This design was run with a modified .lib file in place of the original IHP SG13G2 PDK's. Gate delays, capacitances and power were changed (see the excerpt below), so these are not the results of the original IHP SG13G2. The PDK's .lef, .gds and wire RC files are unchanged.

## src/rtl/bp_pkg.sv

```systemverilog
// Shared branch-predictor types: 2-bit direction counter encoding, its update rule,
// and the table entry layout used by the PC-indexed prediction table.
package bp_pkg;

    localparam int BPT_XLEN  = 32;
    localparam int BPT_TAG_W = BPT_XLEN;

    typedef enum logic [1:0] {
        SN = 2'b00,
        WN = 2'b01,
        WT = 2'b10,
        ST = 2'b11
    } ts_state;

    typedef struct packed {
        logic                 valid;
        logic [BPT_TAG_W-1:0] tag;
        logic [BPT_XLEN-1:0]  target;
        ts_state              ctr;
    } bpt_entry_t;

    function automatic ts_state ts_next(input ts_state s, input logic take);
        ts_state n;
        n = s;
        case (s)
            SN:      n = take ? WN : SN;
            WN:      n = take ? WT : SN;
            WT:      n = take ? ST : WN;
            ST:      n = take ? ST : WT;
            default: n = s;
        endcase
        return n;
    endfunction

endpackage

```

## src/rtl/branch_pred_table.sv

```systemverilog
// Purpose: direct-mapped PC-indexed table of 2-bit direction counters plus branch targets.
// Latency: lookup registered to pred_* one cycle later; retire updates land at the same edge.
// Backpressure: lk_stall holds outputs, flush drops pred_valid; updates are never blocked.
module branch_pred_table
    import bp_pkg::*;
#(
    parameter  int XLEN      = 32,
    parameter  int N_ENTRIES = 16,
    localparam int IDX_BITS  = $clog2(N_ENTRIES)
) (
    input  logic            clock,
    input  logic            reset,
    input  logic            lk_valid,
    input  logic [XLEN-1:0] lk_pc,
    input  logic            lk_stall,
    input  logic            flush,
    input  logic            upd_valid,
    input  logic [XLEN-1:0] upd_pc,
    input  logic            upd_take,
    input  logic [XLEN-1:0] upd_target,
    output logic            pred_valid,
    output logic            pred_take,
    output logic [XLEN-1:0] pred_target,
    output logic            pred_hit
);

    localparam int TAG_W = XLEN - IDX_BITS - 2;

    bpt_entry_t entries_q [N_ENTRIES];
    bpt_entry_t entries_d [N_ENTRIES];

    logic            pred_valid_q, pred_valid_d;
    logic            pred_take_q,  pred_take_d;
    logic            pred_hit_q,   pred_hit_d;
    logic [XLEN-1:0] pred_target_q, pred_target_d;

    logic [IDX_BITS-1:0] lk_idx, upd_idx;
    logic [TAG_W-1:0]    lk_tag, upd_tag;
    bpt_entry_t          lk_ent, upd_ent;
    logic                lk_hit, lk_take, upd_hit;
    logic [1:0]          unused_upd_lsb;

    assign lk_idx         = lk_pc[IDX_BITS+1:2];
    assign lk_tag         = lk_pc[XLEN-1:IDX_BITS+2];
    assign upd_idx        = upd_pc[IDX_BITS+1:2];
    assign upd_tag        = upd_pc[XLEN-1:IDX_BITS+2];
    assign unused_upd_lsb = upd_pc[1:0];

    // Both ports read the pre-update table: a same-cycle lookup never sees the retiring write.
    assign lk_ent  = entries_q[lk_idx];
    assign upd_ent = entries_q[upd_idx];
    assign lk_hit  = lk_ent.valid && (lk_ent.tag == BPT_TAG_W'(lk_tag));
    assign lk_take = lk_hit && lk_ent.ctr[1];
    assign upd_hit = upd_ent.valid && (upd_ent.tag == BPT_TAG_W'(upd_tag));

    always_comb begin
        entries_d = entries_q;
        if (upd_valid) begin
            if (upd_hit) begin
                entries_d[upd_idx].ctr = ts_next(upd_ent.ctr, upd_take);
                if (upd_take) begin
                    entries_d[upd_idx].target = BPT_XLEN'(upd_target);
                end
            end else if (upd_take) begin
                // Only taken branches earn a slot; a miss replaces whatever aliased there.
                entries_d[upd_idx].valid  = 1'b1;
                entries_d[upd_idx].tag    = BPT_TAG_W'(upd_tag);
                entries_d[upd_idx].target = BPT_XLEN'(upd_target);
                entries_d[upd_idx].ctr    = WT;
            end
        end
    end

    always_comb begin
        pred_valid_d  = pred_valid_q;
        pred_take_d   = pred_take_q;
        pred_hit_d    = pred_hit_q;
        pred_target_d = pred_target_q;
        if (flush) begin
            pred_valid_d = 1'b0;
        end else if (!lk_stall) begin
            pred_valid_d  = lk_valid;
            pred_take_d   = lk_take;
            pred_hit_d    = lk_hit;
            pred_target_d = lk_take ? XLEN'(lk_ent.target) : lk_pc + XLEN'(4);
        end
    end

    always_ff @(posedge clock or negedge reset) begin
        if (!reset) begin
            for (int i = 0; i < N_ENTRIES; i++) begin
                entries_q[i] <= '0;
            end
            pred_valid_q  <= 1'b0;
            pred_take_q   <= 1'b0;
            pred_hit_q    <= 1'b0;
            pred_target_q <= '0;
        end else begin
            entries_q     <= entries_d;
            pred_valid_q  <= pred_valid_d;
            pred_take_q   <= pred_take_d;
            pred_hit_q    <= pred_hit_d;
            pred_target_q <= pred_target_d;
        end
    end

    assign pred_valid  = pred_valid_q;
    assign pred_take   = pred_take_q;
    assign pred_hit    = pred_hit_q;
    assign pred_target = pred_target_q;

endmodule

```

## config.mk

```make
export PLATFORM = ihp-sg13g2
export DESIGN_NAME = branch_pred_table
export DESIGN_NICKNAME = d
export VERILOG_FILES = /design/src/rtl/bp_pkg.sv /design/src/rtl/branch_pred_table.sv
export SDC_FILE = /design/constraint.sdc
export NUM_CORES = 2
export LEC_CHECK = 0
export BUFFER_PORTS_ARGS = -buffer_cell sg13g2_buf_2
export CAP_MARGIN = 10
export CORE_AREA = 20 20 523 401
export DETAILED_ROUTE_END_ITERATION = 8
export DIE_AREA = 0 0 543 421
export LIB_FILES = /design/modified/sg13g2_stdcell_typ_1p20V_25C.lib
export PLACE_DENSITY = 0.68
export SLEW_MARGIN = 20
export SYNTH_ARGS = -nofsm -noshare
export SYNTH_HDL_FRONTEND = slang
export SYNTH_SLANG_ARGS = --single-unit
```

## constraint.sdc

```tcl
create_clock -name clock -period 3.43 [get_ports clock]
set_clock_uncertainty 0.05 [all_clocks]
set_input_delay 1.029 -clock clock [delete_from_list [all_inputs] [get_ports clock]]
set_output_delay 1.029 -clock clock [all_outputs]
set_load 0.02 [all_outputs]
```

## ihp-sg13g2_excerpts/config.mk

```make
# Some lines of ihp-sg13g2/config.mk
# The design's config.mk overrides what is set with ?=.
export DONT_USE_CELLS += \
sg13g2_lgcp_1 \
sg13g2_sighold \
sg13g2_slgcp_1 \
sg13g2_dfrbp_2
export CORE_MARGIN ?= 17.5
export PLACE_DENSITY ?= 0.65
export MIN_ROUTING_LAYER    ?= Metal2
export MAX_ROUTING_LAYER    ?= Metal5
```

## ihp-sg13g2_excerpts/tech.lef

```lef
# Some lines of ihp-sg13g2/lef/sg13g2_tech.lef
LAYER Metal2
  TYPE ROUTING ;
  DIRECTION VERTICAL ;
  PITCH 0.48 ;
  WIDTH 0.20 ;
END Metal2
LAYER Metal3
  TYPE ROUTING ;
  DIRECTION HORIZONTAL ;
  PITCH 0.42 ;
  WIDTH 0.20 ;
END Metal3
LAYER Metal4
  TYPE ROUTING ;
  DIRECTION VERTICAL ;
  PITCH 0.48 ;
  WIDTH 0.20 ;
END Metal4
LAYER Metal5
  TYPE ROUTING ;
  DIRECTION HORIZONTAL ;
  PITCH 0.42 ;
  WIDTH 0.20 ;
END Metal5
# Some lines of ihp-sg13g2/lef/sg13g2_stdcell.lef
SITE CoreSite
  CLASS CORE ;
  SIZE 0.48 BY 3.78 ;
END CoreSite
```

## ihp-sg13g2_excerpts/setRC.tcl

```tcl
# Some lines of ihp-sg13g2/setRC.tcl
# kohm/um and pF/um, for estimates until the routed wires are extracted.
set_layer_rc -layer Metal2 -resistance 2.53519E-03 -capacitance 1.69121E-04
set_layer_rc -layer Metal3 -resistance 1.54329E-03 -capacitance 1.82832E-04
set_layer_rc -layer Metal4 -resistance 6.31424E-04 -capacitance 1.66454E-04
set_layer_rc -layer Metal5 -resistance 6.84051E-04 -capacitance 8.57431E-05
set_wire_rc -signal -resistance 2.07259E-03 -capacitance 1.73072E-04
set_wire_rc -clock -resistance 2.48603E-03 -capacitance 1.44812E-04
```

## ihp-sg13g2_excerpts/modified/cells.lib

```liberty
/* modified .lib: these are not the original PDK's values */
/* An excerpt, not the whole library; the values are the modified ones that the flow read. It holds,
   for a selection of cell families, the type with the most instances after synthesis. Some cells of
   the worst setup path after synthesis are included. Delay tables are given for some arcs of that
   path, cut to the rows and columns near its slews and loads. Of an arc's conditions, only those
   that set its delay on the path are kept. Further tables are examples, with their first few index
   points only. Everything else is left out. */
/* /design/modified/sg13g2_stdcell_typ_1p20V_25C.lib (modified) */
library (sg13g2_stdcell_typ_1p20V_25C) {
  delay_model : table_lookup;
  capacitive_load_unit (1,pf);
  leakage_power_unit : "1pW";
  time_unit : "1ns";
  voltage_unit : "1V";
  nom_voltage : 1.2;
  power_lut_template (POWER_7x7ds1) {
    variable_1 : input_transition_time;
    variable_2 : total_output_net_capacitance;
  }
  lu_table_template (TIMING_DELAY_7x7ds1) {
    variable_1 : input_net_transition;
    variable_2 : total_output_net_capacitance;
  }
  power_lut_template (passive_POWER_7x1ds1) {
    variable_1 : input_transition_time;
  }
  cell (sg13g2_a21oi_1) {
    area : 9.072;
    cell_leakage_power : 58.3833;
    pin (Y) {
      direction : "output";
      function : "!((A1*A2)+B1)";
    }
    pin (A1) {
      direction : "input";
      capacitance : 0.0036167;
    }
    pin (A2) {
      direction : "input";
      capacitance : 0.00365939;
    }
    pin (B1) {
      direction : "input";
      capacitance : 0.00345395;
    }
  }
  cell (sg13g2_a221oi_1) {
    area : 14.5152;
    pin (Y) {
      direction : "output";
      function : "!((A1*A2)+(B1*B2)+C1)";
      timing () {
        related_pin : "B1";
        timing_sense : negative_unate;
        timing_type : combinational;
        when : "(A1 * !A2 * B2 * !C1)";
        cell_rise (TIMING_DELAY_7x7ds1) {
          index_1 ("0.0186, 0.0966, 0.174");
          index_2 ("0.001, 0.0234");
          values ( \
            "0.114523, 0.355478", \
            "0.146526, 0.39114", \
            "0.169903, 0.4223" \
          );
        }
      }
    }
    pin (A1) {
      direction : "input";
      capacitance : 0.00355986;
    }
    pin (A2) {
      direction : "input";
      capacitance : 0.00360296;
    }
    pin (B1) {
      direction : "input";
      capacitance : 0.00350944;
    }
    pin (B2) {
      direction : "input";
      capacitance : 0.00362471;
    }
    pin (C1) {
      direction : "input";
      capacitance : 0.00342708;
    }
  }
  cell (sg13g2_and2_1) {
    area : 9.072;
    cell_leakage_power : 114.216;
    pin (X) {
      direction : "output";
      function : "(A*B)";
    }
    pin (A) {
      direction : "input";
      capacitance : 0.00269511;
    }
    pin (B) {
      direction : "input";
      capacitance : 0.00268829;
    }
  }
  cell (sg13g2_and4_1) {
    area : 14.5152;
    pin (X) {
      direction : "output";
      function : "(A*B*C*D)";
      timing () {
        related_pin : "A";
        timing_sense : positive_unate;
        timing_type : combinational;
        cell_rise (TIMING_DELAY_7x7ds1) {
          index_1 ("0.0186, 0.0966");
          index_2 ("0.001, 0.0234, 0.039");
          values ( \
            "0.119472, 0.206483, 0.254329", \
            "0.151053, 0.238784, 0.286545" \
          );
        }
      }
    }
    pin (A) {
      direction : "input";
      capacitance : 0.00251196;
    }
    pin (B) {
      direction : "input";
      capacitance : 0.00264554;
    }
    pin (C) {
      direction : "input";
      capacitance : 0.00264066;
    }
    pin (D) {
      direction : "input";
      capacitance : 0.0026491;
    }
  }
  cell (sg13g2_buf_1) {
    area : 7.2576;
    cell_leakage_power : 89.3568;
    pin (X) {
      direction : "output";
      function : "A";
      internal_power () {
        related_pin : "A";
        rise_power (POWER_7x7ds1) {
          index_1 ("0.0186, 0.0966, 0.174");
          index_2 ("0.001, 0.0234");
          values ( \
            "0.00497155, 0.00532825", \
            "0.00473545, 0.00502783", \
            "0.0047685, 0.00498299" \
          );
        }
      }
    }
    pin (A) {
      direction : "input";
      capacitance : 0.00221812;
    }
  }
  cell (sg13g2_buf_4) {
    area : 14.5152;
    pin (X) {
      direction : "output";
      function : "A";
      timing () {
        related_pin : "A";
        timing_sense : positive_unate;
        timing_type : combinational;
        cell_fall (TIMING_DELAY_7x7ds1) {
          index_1 ("0.0186, 0.0966, 0.174");
          index_2 ("0.001, 0.0936");
          values ( \
            "0.0605713, 0.122847", \
            "0.0968497, 0.160103", \
            "0.120789, 0.186066" \
          );
        }
      }
    }
    pin (A) {
      direction : "input";
      capacitance : 0.00362811;
    }
  }
  cell (sg13g2_dfrbpq_1) {
    area : 48.9888;
    cell_leakage_power : 418.623;
    pin (Q) {
      direction : "output";
      function : "IQ";
      timing () {
        related_pin : "CLK";
        timing_sense : non_unate;
        timing_type : rising_edge;
        cell_rise (TIMING_DELAY_7x7ds1) {
          index_1 ("0.0186, 0.0966, 0.174");
          index_2 ("0.001, 0.0234");
          values ( \
            "0.129739, 0.183891", \
            "0.160923, 0.215553", \
            "0.182228, 0.236757" \
          );
        }
      }
    }
    pin (CLK) {
      direction : "input";
      capacitance : 0.00321283;
      internal_power () {
        rise_power (passive_POWER_7x1ds1) {
          index_1 ("0.0186, 0.0966, 0.174");
          values ( \
            "0.00607574, 0.00586328, 0.00587779" \
          );
        }
      }
    }
    pin (D) {
      direction : "input";
      capacitance : 0.00164676;
    }
    pin (RESET_B) {
      direction : "input";
      capacitance : 0.00590053;
    }
    ff (IQ,IQN) {
      clear : "RESET_B'";
      clocked_on : "CLK";
      next_state : "D";
    }
  }
  cell (sg13g2_inv_1) {
    area : 5.4432;
    cell_leakage_power : 35.2818;
    pin (Y) {
      direction : "output";
      function : "!(A)";
      timing () {
        related_pin : "A";
        timing_sense : negative_unate;
        timing_type : combinational;
        cell_rise (TIMING_DELAY_7x7ds1) {
          index_1 ("0.0186, 0.0966");
          index_2 ("0.001, 0.0234, 0.039");
          values ( \
            "0.0211816, 0.0874438, 0.131981", \
            "0.0410284, 0.1312, 0.177512" \
          );
        }
      }
    }
    pin (A) {
      direction : "input";
      capacitance : 0.00252336;
    }
  }
  cell (sg13g2_mux2_1) {
    area : 18.144;
    cell_leakage_power : 145.34;
    pin (X) {
      direction : "output";
      function : "(!S*A0)+(S*A1)";
      internal_power () {
        related_pin : "S";
        rise_power (POWER_7x7ds1) {
          index_1 ("0.0186, 0.0966, 0.174");
          index_2 ("0.001, 0.0234, 0.039");
          values ( \
            "0.00580913, 0.00605272, 0.00607032", \
            "0.00575068, 0.00598191, 0.00601928", \
            "0.00573071, 0.00591663, 0.00595605" \
          );
        }
      }
    }
    pin (A0) {
      direction : "input";
      capacitance : 0.00280836;
    }
    pin (A1) {
      direction : "input";
      capacitance : 0.00291346;
    }
    pin (S) {
      direction : "input";
      capacitance : 0.00510081;
    }
  }
  cell (sg13g2_mux2_2) {
    area : 19.9584;
    pin (X) {
      direction : "output";
      function : "(!S*A0)+(S*A1)";
      timing () {
        related_pin : "A1";
        timing_sense : positive_unate;
        timing_type : combinational;
        cell_fall (TIMING_DELAY_7x7ds1) {
          index_1 ("0.0186, 0.0966");
          index_2 ("0.001, 0.0468");
          values ( \
            "0.107729, 0.189161", \
            "0.138276, 0.220029" \
          );
        }
      }
    }
    pin (A0) {
      direction : "input";
      capacitance : 0.0027998;
    }
    pin (A1) {
      direction : "input";
      capacitance : 0.00290402;
    }
    pin (S) {
      direction : "input";
      capacitance : 0.0050926;
    }
  }
  cell (sg13g2_nand2_1) {
    area : 7.2576;
    cell_leakage_power : 36.5605;
    pin (Y) {
      direction : "output";
      function : "!(A*B)";
    }
    pin (A) {
      direction : "input";
      capacitance : 0.00308795;
    }
    pin (B) {
      direction : "input";
      capacitance : 0.00318659;
    }
  }
  cell (sg13g2_nand2b_1) {
    area : 9.072;
    pin (Y) {
      direction : "output";
      function : "!(!A_N*B)";
      timing () {
        related_pin : "A_N";
        timing_sense : positive_unate;
        timing_type : combinational;
        cell_fall (TIMING_DELAY_7x7ds1) {
          index_1 ("0.0186, 0.0966");
          index_2 ("0.001, 0.0234, 0.039");
          values ( \
            "0.0588913, 0.149165, 0.209399", \
            "0.0891666, 0.179998, 0.240377" \
          );
        }
      }
    }
    pin (A_N) {
      direction : "input";
      capacitance : 0.00239913;
    }
    pin (B) {
      direction : "input";
      capacitance : 0.00323715;
    }
  }
  cell (sg13g2_nor2_1) {
    area : 7.2576;
    cell_leakage_power : 48.9249;
    pin (Y) {
      direction : "output";
      function : "!(A+B)";
      timing () {
        related_pin : "A";
        timing_sense : negative_unate;
        timing_type : combinational;
        cell_rise (TIMING_DELAY_7x7ds1) {
          index_1 ("0.0186, 0.0966");
          index_2 ("0.001, 0.0234");
          values ( \
            "0.0406895, 0.167729", \
            "0.0636423, 0.197919" \
          );
        }
      }
    }
    pin (A) {
      direction : "input";
      capacitance : 0.00392248;
    }
    pin (B) {
      direction : "input";
      capacitance : 0.00376559;
    }
  }
  cell (sg13g2_o21ai_1) {
    area : 9.072;
    cell_leakage_power : 70.9184;
    pin (Y) {
      direction : "output";
      function : "!((A1+A2)*B1)";
      timing () {
        related_pin : "A1";
        timing_sense : negative_unate;
        timing_type : combinational;
        cell_rise (TIMING_DELAY_7x7ds1) {
          index_1 ("0.0186, 0.0966, 0.174");
          index_2 ("0.001, 0.0234");
          values ( \
            "0.0454522, 0.152066", \
            "0.0648368, 0.174102", \
            "0.0774411, 0.19296" \
          );
        }
      }
    }
    pin (A1) {
      direction : "input";
      capacitance : 0.00330412;
    }
    pin (A2) {
      direction : "input";
      capacitance : 0.00327379;
    }
    pin (B1) {
      direction : "input";
      capacitance : 0.00314544;
    }
  }
  cell (sg13g2_or2_1) {
    area : 9.072;
    cell_leakage_power : 67.788;
    pin (X) {
      direction : "output";
      function : "(A+B)";
      timing () {
        related_pin : "A";
        timing_sense : positive_unate;
        timing_type : combinational;
        cell_rise (TIMING_DELAY_7x7ds1) {
          index_1 ("0.0186, 0.0966");
          index_2 ("0.001, 0.0234, 0.039");
          values ( \
            "0.0501664, 0.108883, 0.147539", \
            "0.0832421, 0.142425, 0.181127" \
          );
        }
      }
    }
    pin (A) {
      direction : "input";
      capacitance : 0.00227125;
    }
    pin (B) {
      direction : "input";
      capacitance : 0.00211335;
    }
  }
  cell (sg13g2_xnor2_1) {
    area : 14.5152;
    cell_leakage_power : 89.5928;
    pin (Y) {
      direction : "output";
      function : "!(A^B)";
      timing () {
        related_pin : "A";
        timing_sense : non_unate;
        timing_type : combinational;
        cell_rise (TIMING_DELAY_7x7ds1) {
          index_1 ("0.0186, 0.0966");
          index_2 ("0.001, 0.0234");
          values ( \
            "0.0446048, 0.15286", \
            "0.067189, 0.179238" \
          );
        }
      }
    }
    pin (A) {
      direction : "input";
      capacitance : 0.00522826;
    }
    pin (B) {
      direction : "input";
      capacitance : 0.00473213;
    }
  }
}
```

# results with the modified .lib
## After elaboration in Yosys (flattened, before gate mapping)

Cells that the tools add are included.

- Reductions and logical operators: 8
- Div/mod/pow operators: 0
- Mux-type cells: 33
- $add $sub $neg: 1
- Shifts and indexed selects: 0
- Bitwise operators: 4
- Multiply operators: 0
- Order comparisons: 3
- Equality and inequality tests: 6

Operators with widths:

| cell | number |
|---|---|
| 1072-bit bitwise mux | 6 |
| 1072-bit two-way mux | 3 |
| 67-bit demux with 4-bit select | 4 |
| 67-bit binary-select mux with 4-bit select | 2 |
| 67-bit two-way mux | 5 |
| 66-bit two-way mux | 1 |
| 32-bit by 26-bit equality test with 1-bit output | 2 |
| 34-bit two-way mux | 1 |
| 32-bit by 3-bit adder with 32-bit output (second input constant) | 1 |
| 32-bit two-way mux | 1 |
| 5-bit greater-or-equal comparator (second input constant) | 2 |
| 2-bit two-way mux | 5 |
| 4-bit inverter with 5-bit output | 2 |
| 2-bit one-hot mux with 4 select lines | 1 |
| 5-bit by 1-bit less-than comparator with 1-bit output (second input constant) | 1 |
| 2-bit equality test (second input constant) | 2 |
| 1-bit logical AND | 4 |
| 1-bit two-way mux | 4 |
| 2-bit AND reduction | 2 |
| 2-bit by 1-bit equality test with 1-bit output (second input constant) | 1 |
| 2-bit logical NOT | 1 |
| 2-bit by 1-bit inequality test with 1-bit output (second input constant) | 1 |
| 1-bit inverter | 2 |
| 2-bit nonzero test | 1 |

- Output and inout port bits: 35
- Memories: 0
- Logic and storage cells: 123
- RAM bits: 0
- ROM bits: 0
- Flip-flop bits (word level): 1107
- Bits in latches: 0

## Logic depth before layout (Yosys ltp)

- Word-level depth: 12
- Mapped depth: 16
- Mapped depth without buffers: 9

## Worst setup path before layout

OpenSTA, ideal clock, no wires.

- Kind: input to register
- From: input upd_pc[2]
- To: register entries_q[42] in the netlist's numbering
- Arrival: 2729 ps
- Setup time: 101 ps
- Setup slack: 550 ps
- Stages: 15
- Path through: buf_16 > buf_16 > mux4_1 > mux2_2 > nand2b_1 > a221oi_1 > a21o_1 > and4_1 > nand4_1 > buf_4 > buf_16 > nand2_1 > buf_8 > buf_16 > mux2_1

- Cells in the longest elaborated chain, start to end: 10

RTL lines:

| element | line | text |
|---|---|---|
| start: declaration | branch_pred_table.sv:18 | `input logic [XLEN-1:0] upd_pc,` |
| 4-bit inverter with 5-bit output (not written as such) (*) | -- |  |
| 5-bit greater-or-equal comparator (not written as such) or 5-bit by 1-bit less-than comparator with 1-bit output (tied branches) | branch_pred_table.sv:67 | `entries_d[upd_idx].tag = BPT_TAG_W'(upd_tag);` |
| 1-bit logical AND (not written as such) | branch_pred_table.sv:67 |  |
| 66-bit two-way mux (not written as such) | branch_pred_table.sv:67 |  |
| 67-bit demux with 4-bit select | branch_pred_table.sv:67 |  |
| 1072-bit bitwise mux | branch_pred_table.sv:67 |  |
| 1072-bit bitwise mux | branch_pred_table.sv:68 | `entries_d[upd_idx].target = BPT_XLEN'(upd_target);` |
| 1072-bit bitwise mux | branch_pred_table.sv:69 | `entries_d[upd_idx].ctr = WT;` |
| 1072-bit two-way mux | branch_pred_table.sv:64 | `end else if (upd_take) begin` |
| 1072-bit two-way mux | branch_pred_table.sv:59 | `if (upd_hit) begin` |
| end signal: assignment | branch_pred_table.sv:99 | `entries_q <= entries_d;` |
| end: declaration | branch_pred_table.sv:29 | `bpt_entry_t entries_q [N_ENTRIES];` |

Every way passes the cells marked *; elsewhere a longest branch is shown, timed or not. The select of a mux whose other input is x is not followed.
A chain may end at the register's enable or synchronous reset.

## Worst setup path in the final report

- From: input upd_pc[2]
- To: register entries_q[302] in the netlist's numbering

Same word-level chain as after synthesis.

## Cells and area after synthesis, for the excerpt's cell types

Instances and area:

| library cell | number | area of all instances (um^2) |
|---|---|---|
| mux2_1 | 1092 | 19813.2 |
| dfrbpq_1 | 1011 | 49527.7 |
| buf_1 | 235 | 1705.5 |
| xnor2_1 | 51 | 740.3 |
| nand2_1 | 50 | 362.9 |
| nor2_1 | 45 | 326.6 |
| buf_4 | 37 | 537.1 |
| inv_1 | 33 | 179.6 |
| nand2b_1 | 30 | 272.2 |
| o21ai_1 | 26 | 235.9 |
| and2_1 | 23 | 208.7 |
| a21oi_1 | 18 | 163.3 |
| or2_1 | 11 | 99.8 |
| and4_1 | 9 | 130.6 |
| a221oi_1 | 4 | 58.1 |
| mux2_2 | 1 | 20.0 |
| types not in the excerpt (20) | 681 | 19988.7 |
| all cells | 3357 | 94370.0 |

## Worst setup path after synthesis, arc by arc

OpenSTA, ideal clock, no wires.

- Kind: input to register
- Arrival at the input port: 1.0290 ns

Arc by arc:

| library cell | arc | edge in and out | input slew (ns) | fanout | load capacitance (pF) | arc delay (ns) |
|---|---|---|---|---|---|---|
| buf_16 | A -> X | rise -> rise | 0.0000 | 4 | 0.0453 | 0.0541 |
| buf_16 | A -> X | rise -> rise | 0.0236 | 9 | 0.1115 | 0.0779 |
| mux4_1 | S0 -> X | rise -> fall | 0.0403 | 1 | 0.0029 | 0.1956 |
| mux2_2 | A1 -> X | fall -> fall | 0.0351 | 2 | 0.0054 | 0.1221 |
| nand2b_1 | A_N -> Y | fall -> fall | 0.0372 | 1 | 0.0035 | 0.0763 |
| a221oi_1 | B1 -> Y | fall -> rise | 0.0366 | 2 | 0.0071 | 0.1882 |
| a21o_1 | A2 -> X | rise -> rise | 0.1900 | 1 | 0.0025 | 0.1809 |
| and4_1 | A -> X | rise -> rise | 0.0366 | 2 | 0.0060 | 0.1464 |
| nand4_1 | D -> Y | rise -> fall | 0.0533 | 1 | 0.0035 | 0.1074 |
| buf_4 | A -> X | fall -> fall | 0.0889 | 9 | 0.0408 | 0.1204 |
| buf_16 | A -> X | fall -> fall | 0.0456 | 10 | 0.0490 | 0.0820 |
| nand2_1 | A -> Y | fall -> rise | 0.0252 | 1 | 0.0085 | 0.0439 |
| buf_8 | A -> X | rise -> rise | 0.0487 | 9 | 0.0700 | 0.0947 |
| buf_16 | A -> X | rise -> rise | 0.0473 | 10 | 0.0515 | 0.0775 |
| mux2_1 | S -> X | rise -> fall | 0.0271 | 1 | 0.0017 | 0.1327 |

- Arrival: 2.7289 ns
- Data required time: 3.2792 ns
- Setup slack: 0.5503 ns

# results with the modified .lib
==> results.json <==
{
  "wl_per_cell_um": 51.1,
  "violations": "max-fanout violations",
  "grt_pass1_wl_mm": 300,
  "first_pass_iters": 5,
  "grt_pass1_vias": 34600,
  "drt_iter0_markers": 1605,
  "die_w_um": 543,
  "fmax_ghz": 0.309,
  "grt_usage": 0.115,
  "cts_tree": "done",
  "seq_area_frac_synth": 0.525,
  "syn_avg_cell_area_um2": 28.1,
  "pin_count": 138,
  "reg2reg_to": "entries_q[302]$_DFFE_PN0P_",
  "hold_viol": 0,
  "regArea_mm2": 0.0495,
  "setup.worst_path.start_class": "input port",
  "cts_buffer_depth": 4,
  "whs_endpoint": "entries_q[669]$_DFFE_PN0P_",
  "antenna_cells": 0,
  "yosysUniqueCellTypes": 36,
  "synthCells": 3357,
  "synth_top_area_share": 0.525,
  "critPathTopFamily": "buffers and inverters",
  "synthFlopType": "dfrbpq_1",
  "slew_viol_final": 0,
  "vias": 31300,
  "drcViolationCount": 0,
  "layout.cells.most_common_list": "mux2_1, dfrbpq_1, buf_1, mux4_1, buf_2",
  "reg2reg_depth": 15,
  "synthTopCellsByArea": "dfrbpq_1, mux2_1, mux4_1, buf_1, buf_8",
  "worstMarginPinSlew_ns": 0.781,
  "routed_wirelength_mm": 207,
  "ant_nets": 0,
  "path_class": "in -> reg",
  "synth_nets": 3460,
  "multiInputGateArea_mm2": 0.0395,
  "worst-r2r-setup-slack_ns": 1.09,
  "setup_viol": 0,
  "place_ws_ns": -0.223,
  "syn_area_mm2": 0.0944,
  "setup-tns-final_ns": 0,
  "final_common_cell": "mux2_1",
  "port_buffers": 135,
  "ys.warnings.count": 1,
  "crit_top_cell": "buf_8",
  "core_area_mm2": 0.190,
  "gp_congestion": 0.498,
  "post-dp-hpwl_mm": 157,
  "placed_area_mm2": 0.0985,
  "fin_crit_sh": 0.944,
  "slew_headroom": 0.688,
  "required_ns": 3.67,
  "worst-endpoint-arrival_ns": 3.48,
  "insertion_delay_ns": 0.40,
  "worst-path-max-fanout": 8,
  "drv_fanout": 1,
  "grt_overflow": 0,
  "root_buffer": "buf_16",
  "cpPeakStageDelay_ns": 0.26,
  "finalNetCount": 4147,
  "nFillCells": 8893,
  "antenna_found_initial": 1,
  "cts_setup_buffers": 0,
  "layout_min_cycle_time_ns": 3.24,
  "cap_violations": 0,
  "initial_core_util": 0.497,
  "cts_buffers": 176,
  "peakVddDrop_mv": 4.79,
  "hp-class": "reg -> reg",
  "placement_rows": 100,
  "cts.repair.resized": 0,
  "worstHoldStart": "entries_q[669]$_DFFE_PN0P_",
  "avgViaCountPerCell": 7.74,
  "outcome": "finished, violations left",
  "power_density_mw_per_mm2": 235,
  "worst_slack_ns": 0.192,
  "ys_ff_latch": 1011,
  "cp.depth": 17,
  "synth_area_leader_cell": "dfrbpq_1",
  "die_h_um": 421,
  "critPathCaptureType": "flip-flop",
  "postCtsHoldBufs": 0,
  "r2r_start": "entries_q[848]$_DFFE_PN0P_",
  "cts.htree.levels": 5,
  "slowest_stage": "mux4_1",
  "grt_setup_unrepaired": "false",
  "cts.sink_count": 1011,
  "holdPathStages": 1,
  "dp.cells": 3866,
  "cp_num_buf_inv": 8,
  "drive_above_1_share": 0.144,
  "n_tap_cell": 0,
  "p_leak_nw": 3600,
  "syn2layout_area_growth_pct": 13.0,
  "final-instance-count-excl-fill": 4044,
  "clk_pin_slew_ns": 0.02,
  "worstPathCellList": "buf_2 -> buf_8 -> buf_2 -> mux4_1 -> a22oi_1 -> and2_1 -> xor2_1 -> buf_8 -> nand4_1 -> a221oi_1 -> nand4_1 -> buf_4 -> buf_4 -> nand2_1 -> buf_8 -> buf_8 -> mux2_1",
  "dieArea_mm2": 0.229,
  "final_cell_area_mm2": 0.107,
  "grt_max_degree": 17
}
[final cells by class]
| class | instances | share of cell area |
|---|---|---|
| Clock buffer | 178 | 0.0757 |
| Inverter | 35 | 0.00182 |
| Multi-Input combinational cell | 1916 | 0.371 |
| Sequential cell | 1011 | 0.465 |
| Timing Repair Buffer | 904 | 0.0869 |
[metal layers]
layer	GRT usage	wire length (um)	vias up
Metal1	-	-	15200
Metal5	0.000323	308	-
Metal3	0.199	99400	521
Metal4	0.000974	3920	16
Metal2	0.264	103000	15600
[synth_stat cells, drive strengths merged, types with 3 or more instances]
| cell type | instances |
|---|---|
| or2 | 11 |
| nand2b | 30 |
| nand3 | 14 |
| and4 | 9 |
| mux4 | 402 |
| nor4 | 10 |
| mux2 | 1093 |
| nor2 | 46 |
| xor2 | 21 |
| nor3 | 32 |
| nand2 | 50 |
| buf | 395 |
| nand4 | 18 |
| a21o | 12 |
| o21ai | 26 |
| a221oi | 4 |
| a21oi | 18 |
| or4 | 3 |
| dfrbpq | 1011 |
| a22oi | 15 |
| nor2b | 23 |
| inv | 35 |
| nand3b | 3 |
| and2 | 23 |
| xnor2 | 51 |
[sequential cells by signal, summed over array words and instances (netlist names)]
signal	count
pred_target	32
pred_take	1
pred_hit	1
entries_q	976
pred_valid	1
[worst max path at each step]
stage                     slack (ns)      start                    endpoint
final                           0.19  upd_pc[2]  entries_q[302]$_DFFE_PN0P_
after global routing             0.1  upd_pc[2]  entries_q[302]$_DFFE_PN0P_
after CTS                       0.24  upd_pc[2]  entries_q[302]$_DFFE_PN0P_
after detailed placement       -0.22  upd_pc[2]  entries_q[314]$_DFFE_PN0P_
after global placement         -0.18  upd_pc[2]  entries_q[312]$_DFFE_PN0P_
after floorplan                 0.55  upd_pc[2]   entries_q[42]$_DFFE_PN0P_
[power by group]
group / internal (mW) / switching, mW
combinational: 1.65 / 1.60
sequential: 10.4 / 0.984
clock: 6.58 / 3.88
total: 18.6 / 6.47
[through the flow]
stage          power (mW)  hold WS, ns  utilization
2_1_floorplan        13.2        0.183            -
3_3_place_gp         14.4        0.191        0.519
3_5_place_dp         14.6        0.192        0.519
4_1_cts              25.0        0.204        0.561
5_1_grt              25.9        0.213        0.561
6_report             25.1        0.209        0.561
[cells by family (layout without fill, tap and decap cells)]
kind of cell / count (synthesis) / in the layout / share of synthesized area
XOR/XNOR: 72 / 72 / 0.0111
AO/OA/AOI/OAI: 75 / 75 / 0.00818
buffers and inverters: 430 / 1117 / 0.0562
flip-flops: 1011 / 1011 / 0.525
AND/OR/NAND/NOR: 274 / 274 / 0.0273
multiplexers: 1495 / 1495 / 0.372
(Power assumes the default switching activity.)
